==> src/rtl/bram_pkg.sv <==
// rtl/bram_pkg.sv - shared types and latency constants for the BRAM read streamer
// BRAM_RD_OUTREG_EN selects the two-cycle (output-registered) BRAM read latency.
package bram_pkg;

`ifdef BRAM_RD_OUTREG_EN
   localparam int BRAM_RD_LAT = 2;
`else
   localparam int BRAM_RD_LAT = 1;
`endif

   // One slot per in-flight read plus the registered head and one spare.
   localparam int FIFO_DEPTH = BRAM_RD_LAT + 2;

   typedef enum logic [1:0] {
      ST_IDLE,
      ST_RUN,
      ST_DRAIN,
      ST_DONE
   } rd_state_t;

endpackage

==> src/rtl/bram_rd_streamer_if.sv <==
// rtl/bram_rd_streamer_if.sv - BRAM read port and output stream bundle
// master is the streamer side, slave is the RAM/consumer side.
interface bram_rd_streamer_if #(
   parameter int DW = 36,
   parameter int AW = 10
);
   logic          bram_en;
   logic          bram_we;
   logic [AW-1:0] bram_addr;
   logic [DW-1:0] bram_din;
   logic [DW-1:0] bram_dout;
   logic          m_valid;
   logic          m_ready;
   logic [DW-1:0] m_data;
   logic          m_last;

   modport master (
      output bram_en, bram_we, bram_addr, bram_din, m_valid, m_data, m_last,
      input  bram_dout, m_ready
   );

   modport slave (
      input  bram_en, bram_we, bram_addr, bram_din, m_valid, m_data, m_last,
      output bram_dout, m_ready
   );
endinterface

==> src/rtl/bram_rd_skid_fifo.sv <==
// rtl/bram_rd_skid_fifo.sv - small FIFO with a registered head for BRAM read data
// count includes the head; the writer guarantees it never pushes into a full FIFO.
module bram_rd_skid_fifo #(
   parameter int DW    = 36,
   parameter int DEPTH = 3,
   localparam int CW   = $clog2(DEPTH + 1)
) (
   input  logic          clk,
   input  logic          rst_n,
   input  logic          push,
   input  logic [DW-1:0] wdata,
   input  logic          wlast,
   input  logic          ready,
   output logic          valid,
   output logic [DW-1:0] data,
   output logic          last,
   output logic [CW-1:0] count
);
   localparam int SD  = DEPTH - 1;
   localparam int PW  = (SD > 1) ? $clog2(SD) : 1;
   localparam int SCW = $clog2(SD + 1);

   logic [DW:0]    mem [SD];
   logic [PW-1:0]  rd_ptr;
   logic [PW-1:0]  wr_ptr;
   logic [SCW-1:0] scnt;
   logic           pop;
   logic           head_free;
   logic           from_mem;
   logic           bypass;
   logic           to_mem;

   function automatic logic [PW-1:0] ptr_inc(input logic [PW-1:0] p);
      return (p == PW'(SD - 1)) ? '0 : p + PW'(1);
   endfunction

   assign pop       = valid && ready;
   assign head_free = !valid || pop;
   assign from_mem  = head_free && (scnt != '0);
   // An empty store lets a write land straight in the head, giving one-cycle write-to-valid.
   assign bypass    = head_free && (scnt == '0) && push;
   assign to_mem    = push && !bypass;
   assign count     = CW'(scnt) + CW'(valid);

   always_ff @(posedge clk) begin
      if (to_mem) begin
         mem[wr_ptr] <= {wlast, wdata};
      end
   end

   always_ff @(posedge clk or negedge rst_n) begin
      if (!rst_n) begin
         valid  <= 1'b0;
         data   <= '0;
         last   <= 1'b0;
         rd_ptr <= '0;
         wr_ptr <= '0;
         scnt   <= '0;
      end else begin
         if (head_free) begin
            if (from_mem) begin
               {last, data} <= mem[rd_ptr];
               valid        <= 1'b1;
               rd_ptr       <= ptr_inc(rd_ptr);
            end else if (push) begin
               {last, data} <= {wlast, wdata};
               valid        <= 1'b1;
            end else begin
               valid <= 1'b0;
            end
         end
         if (to_mem) begin
            wr_ptr <= ptr_inc(wr_ptr);
         end
         scnt <= scnt + SCW'(to_mem) - SCW'(from_mem);
      end
   end

   no_overflow: assert property (@(posedge clk) disable iff (!rst_n)
      !(to_mem && !from_mem && (scnt == SCW'(SD))));

endmodule

==> src/rtl/bram_rd_streamer.sv <==
// rtl/bram_rd_streamer.sv - burst reader for one BRAM port with credit-controlled stream output
// BRAM_RD_OUTREG_EN (via bram_pkg) switches read latency from 1 to 2 cycles.
module bram_rd_streamer
   import bram_pkg::*;
#(
   parameter int DW = 36,
   parameter int AW = 10
) (
   input  logic          clk,
   input  logic          rst_n,
   input  logic          start,
   input  logic [AW-1:0] base_addr,
   input  logic [AW:0]   len,
   output logic          busy,
   output logic          done,
   bram_rd_streamer_if.master bus
);
   localparam int LAT   = BRAM_RD_LAT;
   localparam int DEPTH = FIFO_DEPTH;
   localparam int CW    = $clog2(DEPTH + 1);

   rd_state_t     state;
   logic [AW-1:0] cur_addr;
   logic [AW:0]   remaining;
   logic [LAT-1:0] en_sr;
   logic [LAT-1:0] last_sr;
   logic [CW-1:0] fifo_count;
   logic [CW-1:0] inflight;
   logic [CW-1:0] credits;
   logic          issue;
   logic          issue_last;

   always_comb begin
      inflight = '0;
      for (int i = 0; i < LAT; i++) begin
         inflight = inflight + CW'(en_sr[i]);
      end
   end

   // Credits count the FIFO plus reads still in the RAM pipe, so the FIFO can never overflow.
   assign credits    = fifo_count + inflight;
   assign issue      = (state == ST_RUN) && (credits < CW'(DEPTH));
   assign issue_last = issue && (remaining == (AW+1)'(1));

   assign bus.bram_en   = issue;
   assign bus.bram_addr = cur_addr;
   assign bus.bram_we   = 1'b0;
   assign bus.bram_din  = '0;

   always_ff @(posedge clk or negedge rst_n) begin
      if (!rst_n) begin
         state     <= ST_IDLE;
         busy      <= 1'b0;
         done      <= 1'b0;
         cur_addr  <= '0;
         remaining <= '0;
         en_sr     <= '0;
         last_sr   <= '0;
      end else begin
         en_sr   <= LAT'({en_sr, issue});
         last_sr <= LAT'({last_sr, issue_last});
         case (state)
            ST_IDLE: begin
               if (start) begin
                  cur_addr  <= base_addr;
                  remaining <= len;
                  busy      <= 1'b1;
                  state     <= (len == '0) ? ST_DONE : ST_RUN;
               end
            end
            ST_RUN: begin
               if (issue) begin
                  cur_addr  <= cur_addr + AW'(1);
                  remaining <= remaining - (AW+1)'(1);
                  if (issue_last) begin
                     state <= ST_DRAIN;
                  end
               end
            end
            ST_DRAIN: begin
               if (bus.m_valid && bus.m_ready && bus.m_last) begin
                  state <= ST_DONE;
                  done  <= 1'b1;
                  busy  <= 1'b0;
               end
            end
            ST_DONE: begin
               // Entered with done already high after a burst; an empty burst raises it here.
               if (!done) begin
                  done <= 1'b1;
                  busy <= 1'b0;
               end else begin
                  done  <= 1'b0;
                  state <= ST_IDLE;
               end
            end
            default: state <= ST_IDLE;
         endcase
      end
   end

   bram_rd_skid_fifo #(
      .DW    (DW),
      .DEPTH (DEPTH)
   ) u_fifo (
      .clk   (clk),
      .rst_n (rst_n),
      .push  (en_sr[LAT-1]),
      .wdata (bus.bram_dout),
      .wlast (last_sr[LAT-1]),
      .ready (bus.m_ready),
      .valid (bus.m_valid),
      .data  (bus.m_data),
      .last  (bus.m_last),
      .count (fifo_count)
   );

endmodule

==> src/flat_wrapper.sv <==
// flat-port wrapper written by rule: the top's interface ports become plain ports
module bram_rd_streamer_flat import bram_pkg::*;
#(
   parameter int DW = 36,
   parameter int AW = 10
)
  (clk, rst_n, start, base_addr, len, busy, done, bus_bram_en, bus_bram_we, bus_bram_addr, bus_bram_din, bus_m_valid, bus_m_data, bus_m_last, bus_bram_dout, bus_m_ready);
  bram_rd_streamer_if #(.DW(DW), .AW(AW)) bus_i ();
  input  logic clk;
  input  logic rst_n;
  input  logic start;
  input  logic [AW-1:0] base_addr;
  input  logic [AW:0] len;
  output logic busy;
  output logic done;
  output wire logic [$bits(bus_i.bram_en)-1:0] bus_bram_en;
  output wire logic [$bits(bus_i.bram_we)-1:0] bus_bram_we;
  output wire logic [$bits(bus_i.bram_addr)-1:0] bus_bram_addr;
  output wire logic [$bits(bus_i.bram_din)-1:0] bus_bram_din;
  output wire logic [$bits(bus_i.m_valid)-1:0] bus_m_valid;
  output wire logic [$bits(bus_i.m_data)-1:0] bus_m_data;
  output wire logic [$bits(bus_i.m_last)-1:0] bus_m_last;
  input wire logic [$bits(bus_i.bram_dout)-1:0] bus_bram_dout;
  input wire logic [$bits(bus_i.m_ready)-1:0] bus_m_ready;
  assign bus_bram_en = bus_i.bram_en;
  assign bus_bram_we = bus_i.bram_we;
  assign bus_bram_addr = bus_i.bram_addr;
  assign bus_bram_din = bus_i.bram_din;
  assign bus_m_valid = bus_i.m_valid;
  assign bus_m_data = bus_i.m_data;
  assign bus_m_last = bus_i.m_last;
  assign bus_i.bram_dout = bus_bram_dout;
  assign bus_i.m_ready = bus_m_ready;
  bram_rd_streamer #(.DW(DW), .AW(AW)) u_core (.clk(clk), .rst_n(rst_n), .start(start), .base_addr(base_addr), .len(len), .busy(busy), .done(done), .bus(bus_i));
endmodule
==> config.mk <==
export PLATFORM = asap7
export DESIGN_NAME = bram_rd_streamer_flat
export DESIGN_NICKNAME = d
export VERILOG_FILES = /design/src/rtl/bram_pkg.sv /design/src/rtl/bram_rd_streamer_if.sv /design/src/rtl/bram_rd_skid_fifo.sv /design/src/rtl/bram_rd_streamer.sv /design/src/flat_wrapper.sv
export SDC_FILE = /design/constraint.sdc
export NUM_CORES = 1
export LEC_CHECK = 0
export BUFFER_PORTS_ARGS = -buffer_cell BUFx2_ASAP7_75t_R
export CELL_PAD_IN_SITES_DETAIL_PLACEMENT = 0
export CELL_PAD_IN_SITES_GLOBAL_PLACEMENT = 1
export CORE_ASPECT_RATIO = 1.25
export CORE_MARGIN = 1.2
export CORE_UTILIZATION = 45
export CORNER = BC
export DETAILED_ROUTE_END_ITERATION = 8
export PLACE_DENSITY = 0.88
export SYNTH_ARGS = -nofsm -noshare
export SYNTH_HDL_FRONTEND = slang
export SYNTH_SLANG_ARGS = --single-unit
export TNS_END_PERCENT = 10
==> constraint.sdc <==
# times in ps, capacitances in fF
create_clock -name clk -period 270 [get_ports clk]
set_input_delay 13.5 -clock clk [delete_from_list [all_inputs] [get_ports clk]]
set_output_delay 13.5 -clock clk [all_outputs]
set_load 0.5 [all_outputs]
==> results.py, run 1 <==
metrics = {
    "worst_setup_path": {
        "cpLargestDelayFamily": "buffers and inverters",
        "cp.arrival_ps": 316,
        "critPathBufInv": 4,
        "path_class": "reg -> reg",
        "rr_endpoint": "u_core.u_fifo.mem[1][22]$_DFFE_PP_",
        "crit_required_ps": 327,
        "r2r_start": "u_core.u_fifo.valid$_DFFE_PN0P_",
        "critPathCapture": "u_core.u_fifo.mem[1][22]$_DFFE_PP_",
        "slowest_delay_ps": 49,
        "endpoint_kind": "register",
        "crit_fanout": 73,
        "worstPathCellList": "BUFx3 -> BUFx3 -> OR2x2 -> AO21x1 -> NOR2x2 -> BUFx6f -> NOR2x1 -> AO21x1 -> BUFx2",
        "crit_start": "u_core.u_fifo.valid$_DFFE_PN0P_",
        "start_kind": "register",
        "path_depth": 9,
        "r2r_cells": 9,
        "reg2reg_slack_ps": 11,
        "cp_slowest_cell": "DFFASRHQNx1",
    },
    "synth": {
        "async_flop_share_pct": 48.25,
        "syn_inst": 829,
        "synth_top_cell_by_area": "DFFASRHQNx1",
        "ys_seq_area_share_pct": 44.73,
        "ys_warn_count": 1,
        "synth.distinct_cells": 35,
        "synth.top_cell.area_share_pct": 24.51,
        "avgSynthCellArea_um2": 0.1287,
        "synth_ff_type": "DFFHQNx1",
        "yosys-top-cells-area": "DFFASRHQNx1, DFFHQNx1, NAND2x1",
        "synth_commonest_cells": "NAND2x1, INVx1, AO21x1",
        "yosysMostFrequentCell": "NAND2x1",
        "synth_area_um2": 106.7,
        "ys_ff_latch": 143,
    },
    "detailed_routing": {
        "avgViaCountPerCell": 6.182,
        "drc_errors": 0,
        "ant_nets": 0,
        "wl_m2_um": 824,
        "first_iter_violations": 140,
        "wirelength_um": 2213,
        "routedWlPerCell_um": 1.630,
        "top_layer": "M5",
        "wl_m4_um": 184,
        "num_vias": 8395,
        "dr.pass1.iters": 4,
        "wl_m3_um": 1118,
    },
    "cells_and_area": {
        "areaGrowthSynthToFinish_pct": 30.95,
        "final_core_util_pct": 59.89,
        "antenna_cells": 0,
        "layout.nets": 1280,
        "n_fill_cell": 1241,
        "drive_above_1_share_pct": 43.26,
    },
    "cts": {
        "path_clk_slew_ps": 12,
        "clock_path_buffers": 2,
        "cts-htree-levels": 4,
        "cts_tree": "built",
        "numCtsBuffers": 17,
        "clockRootBuffer": "BUFx4",
        "clk_latency_ps": 64,
        "clock_sinks": 143,
    },
    "flow_run": {
        "maxCapViolCount": 0,
    },
    "timing": {
        "hold_viol": 0,
        "finalSetupViolCount": 0,
        "fin_skew_ps": 4.704,
        "rsz0062_at_grt": "false",
        "min_period_ps": 258.9,
        "timing.fmax_mhz": 3863,
        "fin_tns_setup_ps": 0,
        "slew_headroom_pct": 60.90,
        "period_share_pct": 95.88,
        "drv_slew": 0,
        "worst_pin_slew_ps": 125.1,
    },
    "grt": {
        "grt_max_degree": 74,
        "grt_pass1_wl_um": 3662,
        "grt_util_all_layers_pct": 8.615,
        "grt_pass1_vias": 8043,
        "grt.overflow.total": 0,
    },
    "run_status": {
        "status": "completed",
    },
    "hold_path": {
        "min_path_type": "in -> reg",
    },
    "die": {
        "die_y_um": 19.62,
        "die_w_um": 16.17,
        "fp-row-count": 63,
        "top_level_ports": 149,
        "start_util_pct": 45.74,
        "dieArea_um2": 317.3,
        "coreArea_um2": 233.3,
    },
    "pwr": {
        "ir_drop_mv": 10.26,
        "p_per_area_mw_per_mm2": 35540,
        "p_leak_uw": 0.07648,
    },
    "placement": {
        "port_buffers": 111,
        "dp_hpwl_um": 1385,
        "place_congestion": 0.5226,
    },
}
logic make-up after synthesis:
logic type / count (synthesis) / share of synthesized area, %
compound gates: 259 / 25.25
simple gates: 221 / 18.57
buf+inv: 201 / 10.90
flops: 143 / 44.73
xor+xnor: 3 / 0.4645
other cells: 2 / 0.08198
where the power goes:
| part | switching (uW) | internal (uW) |
|---|---|---|
| clock | 341 | 427 |
| sequential | 338 | 1480 |
| combinational | 1080 | 1310 |
timing repair:
action,4_1_cts,5_1_grt
setup buffers,6,2
endpoints found under the setup margin,1,1
resized for setup,0,1
hold buffers,220,4
pin swaps,0,1
hold endpoints to repair,169,5
state kept, by name (all words and copies together), names as in the netlist:
signal / flops
u_core.u_fifo.valid: 1
u_core.last_sr: 1
u_core.en_sr: 1
u_core.busy: 1
u_core.done: 1
u_core.state: 2
u_core.bus.bram_addr: 10
u_core.u_fifo.rd_ptr: 1
u_core.u_fifo.mem: 74
u_core.u_fifo.scnt: 2
u_core.u_fifo.wr_ptr: 1
u_core.u_fifo.data: 36
u_core.u_fifo.last: 1
u_core.remaining: 11
worst register-to-register path: cells and delay by family (launching register included):
kind / cells / stage delay, ps
DFF: 1 / 49
buffers and inverters: 4 / 84
and+or+nand+nor: 3 / 78
AOI/OAI and AO/OA: 2 / 42
cell type report:
type	count	area, um^2	share of cell area, %
clock buffers	20	3.893	2.786
repair buffers	357	26.52	18.98
multi-input cells	483	47.39	33.91
clock inverters	12	1.021	0.7304
inverters	111	4.870	3.485
flip-flops and latches	143	47.73	34.16
tie cells	106	4.636	3.318
well taps	126	3.674	2.629
per-stage QoR:
step	cells	setup WS (ps)	instance area, um^2	total power [uW]	hold WS [ps]
floorplan	933	65.56	111.3	3622	-3.404
global placement	1094	45.96	117.8	3894	30.16
detailed placement	1094	41.53	117.8	3910	30.57
CTS	1352	1.399	139.3	4949	1.144
global route	1358	5.080	139.7	5152	0.2234
finish	1358	11.11	139.7	4967	3.756
placed cells by master (no fill, tap or decap), types with 7 or more instances in the layout:
cell / synthesis / routed
OR3x1: 13 / 13
OAI21x1: 8 / 8
DFFASRHQNx1: 69 / 69
TIELOx1: 1 / 37
DFFHQNx1: 74 / 74
BUFx10: 0 / 16
TIEHIx1: 1 / 69
INVx3: 0 / 7
OA211x2: 44 / 44
INVx1: 111 / 110
BUFx3: 0 / 19
AO21x1: 93 / 92
NOR2x1: 45 / 44
OR4x1: 9 / 9
NAND2x1: 122 / 121
AO32x1: 13 / 13
AND3x1: 8 / 8
OA21x2: 79 / 79
AND2x2: 7 / 7
BUFx2: 87 / 335
AOI21x1: 10 / 10
layer usage:
layer | global-route usage, % | up-vias
M4 | 2.942 | 93
M5 | 2.600 | 0
M7 | 0 | -
M2 | 18.49 | 4466
M1 | - | 3381
M6 | 0 | 0
M3 | 18.00 | 455
worst min path at each step:
stage,start,endpoint,slack [ps],depth (start not counted)
3_3_place_gp,base_addr[8],u_core.bus.bram_addr[8]$_DFFE_PN0P_,30,3
6_report,bus_bram_dout[19],u_core.u_fifo.mem[0][19]$_DFFE_PP_,4,5
2_1_floorplan,rst_n,u_core.bus.bram_addr[0]$_DFFE_PN0P_,-3,0
4_1_cts,bus_bram_dout[19],u_core.u_fifo.mem[0][19]$_DFFE_PP_,1,5
5_1_grt,bus_bram_dout[19],u_core.u_fifo.mem[0][19]$_DFFE_PP_,0.2,5
3_5_place_dp,base_addr[8],u_core.bus.bram_addr[8]$_DFFE_PN0P_,31,3
(Power assumes the default switching activity.)
==> inputs of run 2 (changes only) <==
--- a/config.mk
+++ b/config.mk
@@ -6,11 +6,11 @@
 export NUM_CORES = 1
 export LEC_CHECK = 0
 export BUFFER_PORTS_ARGS = -buffer_cell BUFx2_ASAP7_75t_R
-export CELL_PAD_IN_SITES_DETAIL_PLACEMENT = 0
-export CELL_PAD_IN_SITES_GLOBAL_PLACEMENT = 1
+export CELL_PAD_IN_SITES_DETAIL_PLACEMENT = 2
+export CELL_PAD_IN_SITES_GLOBAL_PLACEMENT = 2
 export CORE_ASPECT_RATIO = 1.25
 export CORE_MARGIN = 1.2
-export CORE_UTILIZATION = 45
+export CORE_UTILIZATION = 37
 export CORNER = BC
 export DETAILED_ROUTE_END_ITERATION = 8
 export PLACE_DENSITY = 0.88
==> run 2 against run 1 <==
  * Die area increased by 19%
  * Flip-flop and latch count unchanged
  * Worst setup slack improved by 6.7 ps
  * Clock skew increased by 0.74 ps
  * Critical path depth decreased by 3
  * Wire length increased by 48%
  * Sequential power about the same
  * Clock power increased by 4.4%
  * Total power increased by 3.5%
  * Register-to-register slack improved by 7 ps
  * Hold slack improved by 0.19 ps
  * Via count increased by 6.7%
  * Largest cell class unchanged
==> results.py, run 2 (synthesis results as in run 1) <==
metrics = {
    "worst_setup_path": {
        "crit_start": "u_core.en_sr$_DFF_PN0_",
        "endpoint_kind": "primary output",
        "path_class": "reg -> out",
        "r2r_cells": 9,
        "reg2reg_slack_ps": 18,
        "worstPathCellList": "BUFx3 -> AOI21x1 -> AOI211x1 -> OR3x2 -> INVx2 -> BUFx2",
        "crit_fanout": 4,
        "cp.arrival_ps": 239,
        "crit_required_ps": 257,
        "slowest_delay_ps": 54,
        "rr_endpoint": "u_core.u_fifo.mem[1][7]$_DFFE_PP_",
        "cp_slowest_cell": "DFFASRHQNx1",
        "start_kind": "register",
        "r2r_start": "u_core.u_fifo.valid$_DFFE_PN0P_",
        "path_depth": 6,
        "critPathBufInv": 3,
        "critPathCapture": "bus_bram_en",
        "cpLargestDelayFamily": "flip-flops",
    },
    "placement": {
        "place_congestion": 0.5133,
        "dp_hpwl_um": 1757,
        "dpl.cell_count": 1113,
        "port_buffers": 111,
    },
    "hold_path": {
        "hold_depth": 6,
        "min_path_type": "in -> reg",
    },
    "detailed_routing": {
        "routedWlPerCell_um": 2.399,
        "ant_nets": 0,
        "drc_errors": 0,
        "num_vias": 8954,
        "wirelength_um": 3279,
        "first_iter_violations": 184,
        "avgViaCountPerCell": 6.550,
        "dr.pass1.iters": 4,
    },
    "cells_and_area": {
        "top_register": "u_core.u_fifo.mem",
        "layout.nets": 1278,
        "final_cell_mix": "BUFx2, NAND2x1, INVx1, AO21x1, OA21x2",
        "drive_above_1_share_pct": 43.04,
        "areaGrowthSynthToFinish_pct": 31.49,
        "final_common_cell": "BUFx2",
        "reg_top3": "u_core.u_fifo.mem: 74 flops, u_core.u_fifo.data: 36 flops, u_core.remaining: 11 flops",
        "antenna_cells": 0,
        "largest_reg_flops": 74,
        "layoutNonFillerInstCount": 1367,
    },
    "cts": {
        "cts-htree-levels": 4,
        "clock_path_buffers": 2,
        "path_clk_slew_ps": 14,
        "numCtsBuffers": 17,
        "cts_tree": "built",
        "clk_latency_ps": 64,
        "clock_sinks": 143,
        "clockRootBuffer": "BUFx4",
    },
    "timing": {
        "min_period_ps": 252.2,
        "hold_viol": 0,
        "finalSetupViolCount": 0,
        "drv_slew": 0,
        "rsz0062_at_grt": "false",
        "fin_tns_setup_ps": 0,
        "timing.fmax_mhz": 3965,
        "fin_skew_ps": 5.449,
        "whs_ps": 3.950,
        "worst_pin_slew_ps": 163.9,
        "period_share_pct": 93.42,
        "slew_headroom_pct": 48.77,
    },
    "pwr": {
        "p_per_area_mw_per_mm2": 36630,
        "p_leak_uw": 0.07699,
        "ir_drop_mv": 9.082,
        "finalPower_uw": 5140,
    },
    "die": {
        "fp-row-count": 69,
        "coreArea_um2": 281.7,
        "die_w_um": 17.59,
        "top_level_ports": 149,
        "dieArea_um2": 376.2,
        "die_y_um": 21.39,
        "start_util_pct": 37.88,
    },
    "flow_run": {
        "maxCapViolCount": 0,
    },
    "grt": {
        "grt_pass1_wl_um": 5020,
        "grt_max_degree": 53,
        "grt_util_all_layers_pct": 10.49,
        "grt.overflow.total": 0,
        "grt_pass1_vias": 9247,
    },
    "run_status": {
        "status": "completed",
    },
}
run 2: cell types whose count changed in the layout (fill, tap and decap cells not counted):
cell	before	now
INVx6	1	0
BUFx12	1	3
BUFx3	19	22
BUFx2	335	330
INVx3	7	2
INVx1	110	111
BUFx6f	3	6
BUFx8	1	0
BUFx4f	1	4
INVx5	3	0
run 2: worst min-delay path, cell delays in order:
cell and delay (ps):
BUFx2 10, BUFx2 13, BUFx2 13, INVx1 4, AO32x1 15, AOI22x1 7
run 2: per-stage QoR:
stage	worst slack (ps)	instance area, um^2	utilization, %
after floorplan	65.56	111.3	-
after global placement	45.41	118.9	42.22
after detailed placement	39.47	118.9	42.22
after CTS	3.861	140.1	49.75
after global routing	8.394	140.3	49.81
final	17.77	140.3	49.81
run 2: layout make-up:
class | instances | area, um^2
inverters | 111 | 4.870
fillers | 1980 | 141.4
flip-flops and latches | 143 | 47.73
well taps | 138 | 4.024
multi-input cells | 483 | 47.39
clock inverters | 4 | 0.2770
tie cells | 106 | 4.636
clock buffers | 27 | 4.753
repair buffers | 355 | 26.64
run 2: worst min path at each step:
stage,from,to
floorplan,rst_n,u_core.bus.bram_addr[0]$_DFFE_PN0P_
global placement,base_addr[8],u_core.bus.bram_addr[8]$_DFFE_PN0P_
detailed placement,base_addr[8],u_core.bus.bram_addr[8]$_DFFE_PN0P_
CTS,start,u_core.busy$_DFFE_PN0P_
global route,bus_bram_dout[28],u_core.u_fifo.mem[0][28]$_DFFE_PP_
finish,len[9],u_core.remaining[9]$_DFFE_PN0P_
run 2: metal layers:
metal / share of wire [%] / GRT usage, % / wire length [um] / vias up
M7: 0 / 0 / 0 / -
M6: 0 / 0 / 0 / 0
M5: 2.5 / 2.351 / 81 / 0
M4: 6.5 / 2.611 / 214 / 85
M3: 56 / 24.48 / 1839 / 473
M2: 35 / 20.81 / 1143 / 5019
M1: - / - / - / 3377
run 2: what timing repair did:
action | CTS | global route
pin swaps | 0 | 1
gates resized for setup | 1 | 0
hold buffers | 216 | 0
setup buffers | 5 | 2
endpoints found under the setup margin | 1 | 1
endpoints found under the hold margin | 172 | 0
run 2: power by group:
part / switching [uW] / leakage (uW) / internal (uW)
clock network: 323 / 0.00455 / 480
registers: 368 / 0.0194 / 1480
logic: 1180 / 0.0530 / 1320
==> inputs of run 3 (changes only) <==
--- a/config.mk
+++ b/config.mk
@@ -13,6 +13,7 @@
 export CORE_UTILIZATION = 37
 export CORNER = BC
 export DETAILED_ROUTE_END_ITERATION = 8
+export HOLD_SLACK_MARGIN = 5.0
 export PLACE_DENSITY = 0.88
 export SYNTH_ARGS = -nofsm -noshare
 export SYNTH_HDL_FRONTEND = slang
==> run 3 against run 2 <==
  * Maximum frequency down 2.0%
  * Combinational power up 2%
  * Global-route usage up 0.91 points
  * Worst setup slack worse by 5.1 ps
  * Critical endpoint unchanged
  * Non-clock buffer count up 40
==> results.py, run 3 (synthesis results as in run 1) <==
metrics = {
    "cts": {
        "numCtsBuffers": 17,
        "clk_latency_ps": 67,
        "clock_path_buffers": 2,
        "path_clk_slew_ps": 14,
        "cts-htree-levels": 4,
        "clock_sinks": 143,
        "clockRootBuffer": "BUFx4",
        "cts_tree": "built",
    },
    "detailed_routing": {
        "avgViaCountPerCell": 6.581,
        "drc_errors": 0,
        "wl_m3_um": 2068,
        "num_vias": 9259,
        "wl_m2_um": 1178,
        "wirelength_um": 3569,
        "dr.pass1.iters": 3,
        "routedWlPerCell_um": 2.537,
        "ant_nets": 0,
        "wl_m4_um": 244,
        "first_iter_violations": 123,
    },
    "cells_and_area": {
        "n_fill_cell": 1955,
        "layout.nets": 1318,
        "final_cell_mix": "BUFx2, NAND2x1, INVx1, AO21x1, OA21x2",
        "areaGrowthSynthToFinish_pct": 34.24,
        "antenna_cells": 0,
        "largest_reg_flops": 74,
        "final_common_cell": "BUFx2",
        "final_core_util_pct": 50.85,
        "top_register": "u_core.u_fifo.mem",
        "design_area_um2": 143.2,
        "drive_above_1_share_pct": 44.84,
        "reg_top3": "u_core.u_fifo.mem: 74 flops, u_core.u_fifo.data: 36 flops, u_core.remaining: 11 flops",
    },
    "grt": {
        "grt_pass1_wl_um": 5367,
        "grt.overflow.total": 0,
        "grt_max_degree": 53,
        "grt_util_all_layers_pct": 11.40,
        "grt_pass1_vias": 9436,
    },
    "timing": {
        "rsz0062_at_grt": "false",
        "drv_slew": 0,
        "finalWorstSetupSlack_ps": 12.68,
        "finalSetupViolCount": 0,
        "slew_headroom_pct": 55.21,
        "min_period_ps": 257.3,
        "timing.fmax_mhz": 3886,
        "period_share_pct": 95.31,
        "fin_tns_setup_ps": 0,
        "hold_viol": 0,
        "worst_pin_slew_ps": 143.3,
        "fin_skew_ps": 10.04,
    },
    "worst_setup_path": {
        "endpoint_kind": "primary output",
        "path_class": "reg -> out",
        "crit_fanout": 5,
        "cp_slowest_cell": "DFFASRHQNx1",
        "critPathBufInv": 3,
        "cpLargestDelayFamily": "flip-flops",
        "cp.arrival_ps": 244,
        "slowest_delay_ps": 54,
        "start_kind": "register",
        "worstPathCellList": "BUFx3 -> AOI21x1 -> AOI211x1 -> OR3x2 -> INVx2 -> BUFx2",
        "crit_required_ps": 257,
    },
    "hold_path": {
        "min_path_type": "in -> reg",
    },
    "placement": {
        "dp_hpwl_um": 1757,
        "port_buffers": 111,
        "place_congestion": 0.5133,
        "placed_cell_area_um2": 118.9,
        "dpl_worst_slack_ps": 39.47,
    },
    "die": {
        "fp-row-count": 69,
        "die_y_um": 21.39,
        "dieArea_um2": 376.2,
        "die_w_um": 17.59,
        "top_level_ports": 149,
        "coreArea_um2": 281.7,
        "start_util_pct": 37.88,
    },
    "flow_run": {
        "maxCapViolCount": 0,
    },
    "pwr": {
        "p_per_area_mw_per_mm2": 36340,
        "p_leak_uw": 0.07875,
        "ir_drop_mv": 7.804,
    },
    "run_status": {
        "status": "completed",
    },
}
## run 3: changes by cell type in the layout (fill, tap and decap cells not counted)
cell   change
BUFx3      +1
BUFx2     +39
## run 3: per-stage QoR
| stage | std cells | hold slack, ps | total power [uW] |
|---|---|---|---|
| 3_5_place_dp | 1113 | 31.35 | 3984 |
| 4_1_cts | 1382 | -24.01 | 5048 |
| 6_report | 1407 | 6.548 | 5206 |
| 2_1_floorplan | 933 | -3.404 | 3622 |
| 5_1_grt | 1407 | 5.136 | 5374 |
| 3_3_place_gp | 1113 | 30.87 | 3940 |
## run 3: layer usage
metal / GRT usage (%) / up-vias / part of all wire (%)
M1: - / 3456 / -
M4: 2.705 / 90 / 6.8
M2: 21.21 / 5213 / 33
M7: 0 / - / 0
M3: 28.05 / 500 / 58
M6: 0 / 0 / 0
M5: 2.277 / 0 / 2.2
## run 3: report_power, final
group          internal (uW)  total [uW]  switching, uW
combinational           1340        2550           1220
sequential              1480        1850            375
clock                    481         803            322
total                   3290        5210           1910
## run 3: repair_timing
| item | CTS | global route |
|---|---|---|
| hold endpoints to repair | 173 | 16 |
| resized for setup | 1 | 0 |
| setup buffers | 5 | 3 |
| hold buffers | 233 | 22 |
| pin swaps | 0 | 1 |
| setup endpoints to repair | 1 | 1 |
## run 3: final timing paths
| check | from | to | slack (ps) | cells past startpoint |
|---|---|---|---|---|
| max in group asynchronous | rst_n | u_core.remaining[7]$_DFFE_PN0P_ | 211 | 5 |
| min reg2reg | u_core.remaining[9]$_DFFE_PN0P_ | u_core.remaining[9]$_DFFE_PN0P_ | 44 | 1 |
| max reg2reg | u_core.u_fifo.valid$_DFFE_PN0P_ | u_core.u_fifo.mem[1][23]$_DFFE_PP_ | 16 | 9 |
| max | u_core.en_sr$_DFF_PN0_ | bus_bram_en | 13 | 6 |
| min in group asynchronous | rst_n | u_core.bus.bram_addr[0]$_DFFE_PN0P_ | 9 | 6 |
| min | bus_m_ready | u_core.u_fifo.last$_DFFE_PN0P_ | 7 | 5 |
## run 3: layout make-up
class	instances	area, um^2	share of cell area [%]
clock inverter	4	0.2770	0.1934
timing repair buffer	395	29.57	20.64
tie	106	4.636	3.237
inverter	111	4.870	3.399
sequential	143	47.73	33.32
multi-input combinational	483	47.39	33.08
tap	138	4.024	2.809
clock buffer	27	4.753	3.318
## run 3: worst reg2reg max path, stage delays in order (launching register included)
cell and delay, ps:
DFFASRHQNx1 50, BUFx3 21, BUFx3 17, OR2x2 21, AO21x1 23, NOR2x2 26, BUFx3 38, NOR2x1 15
AO21x1 19, BUFx2 15
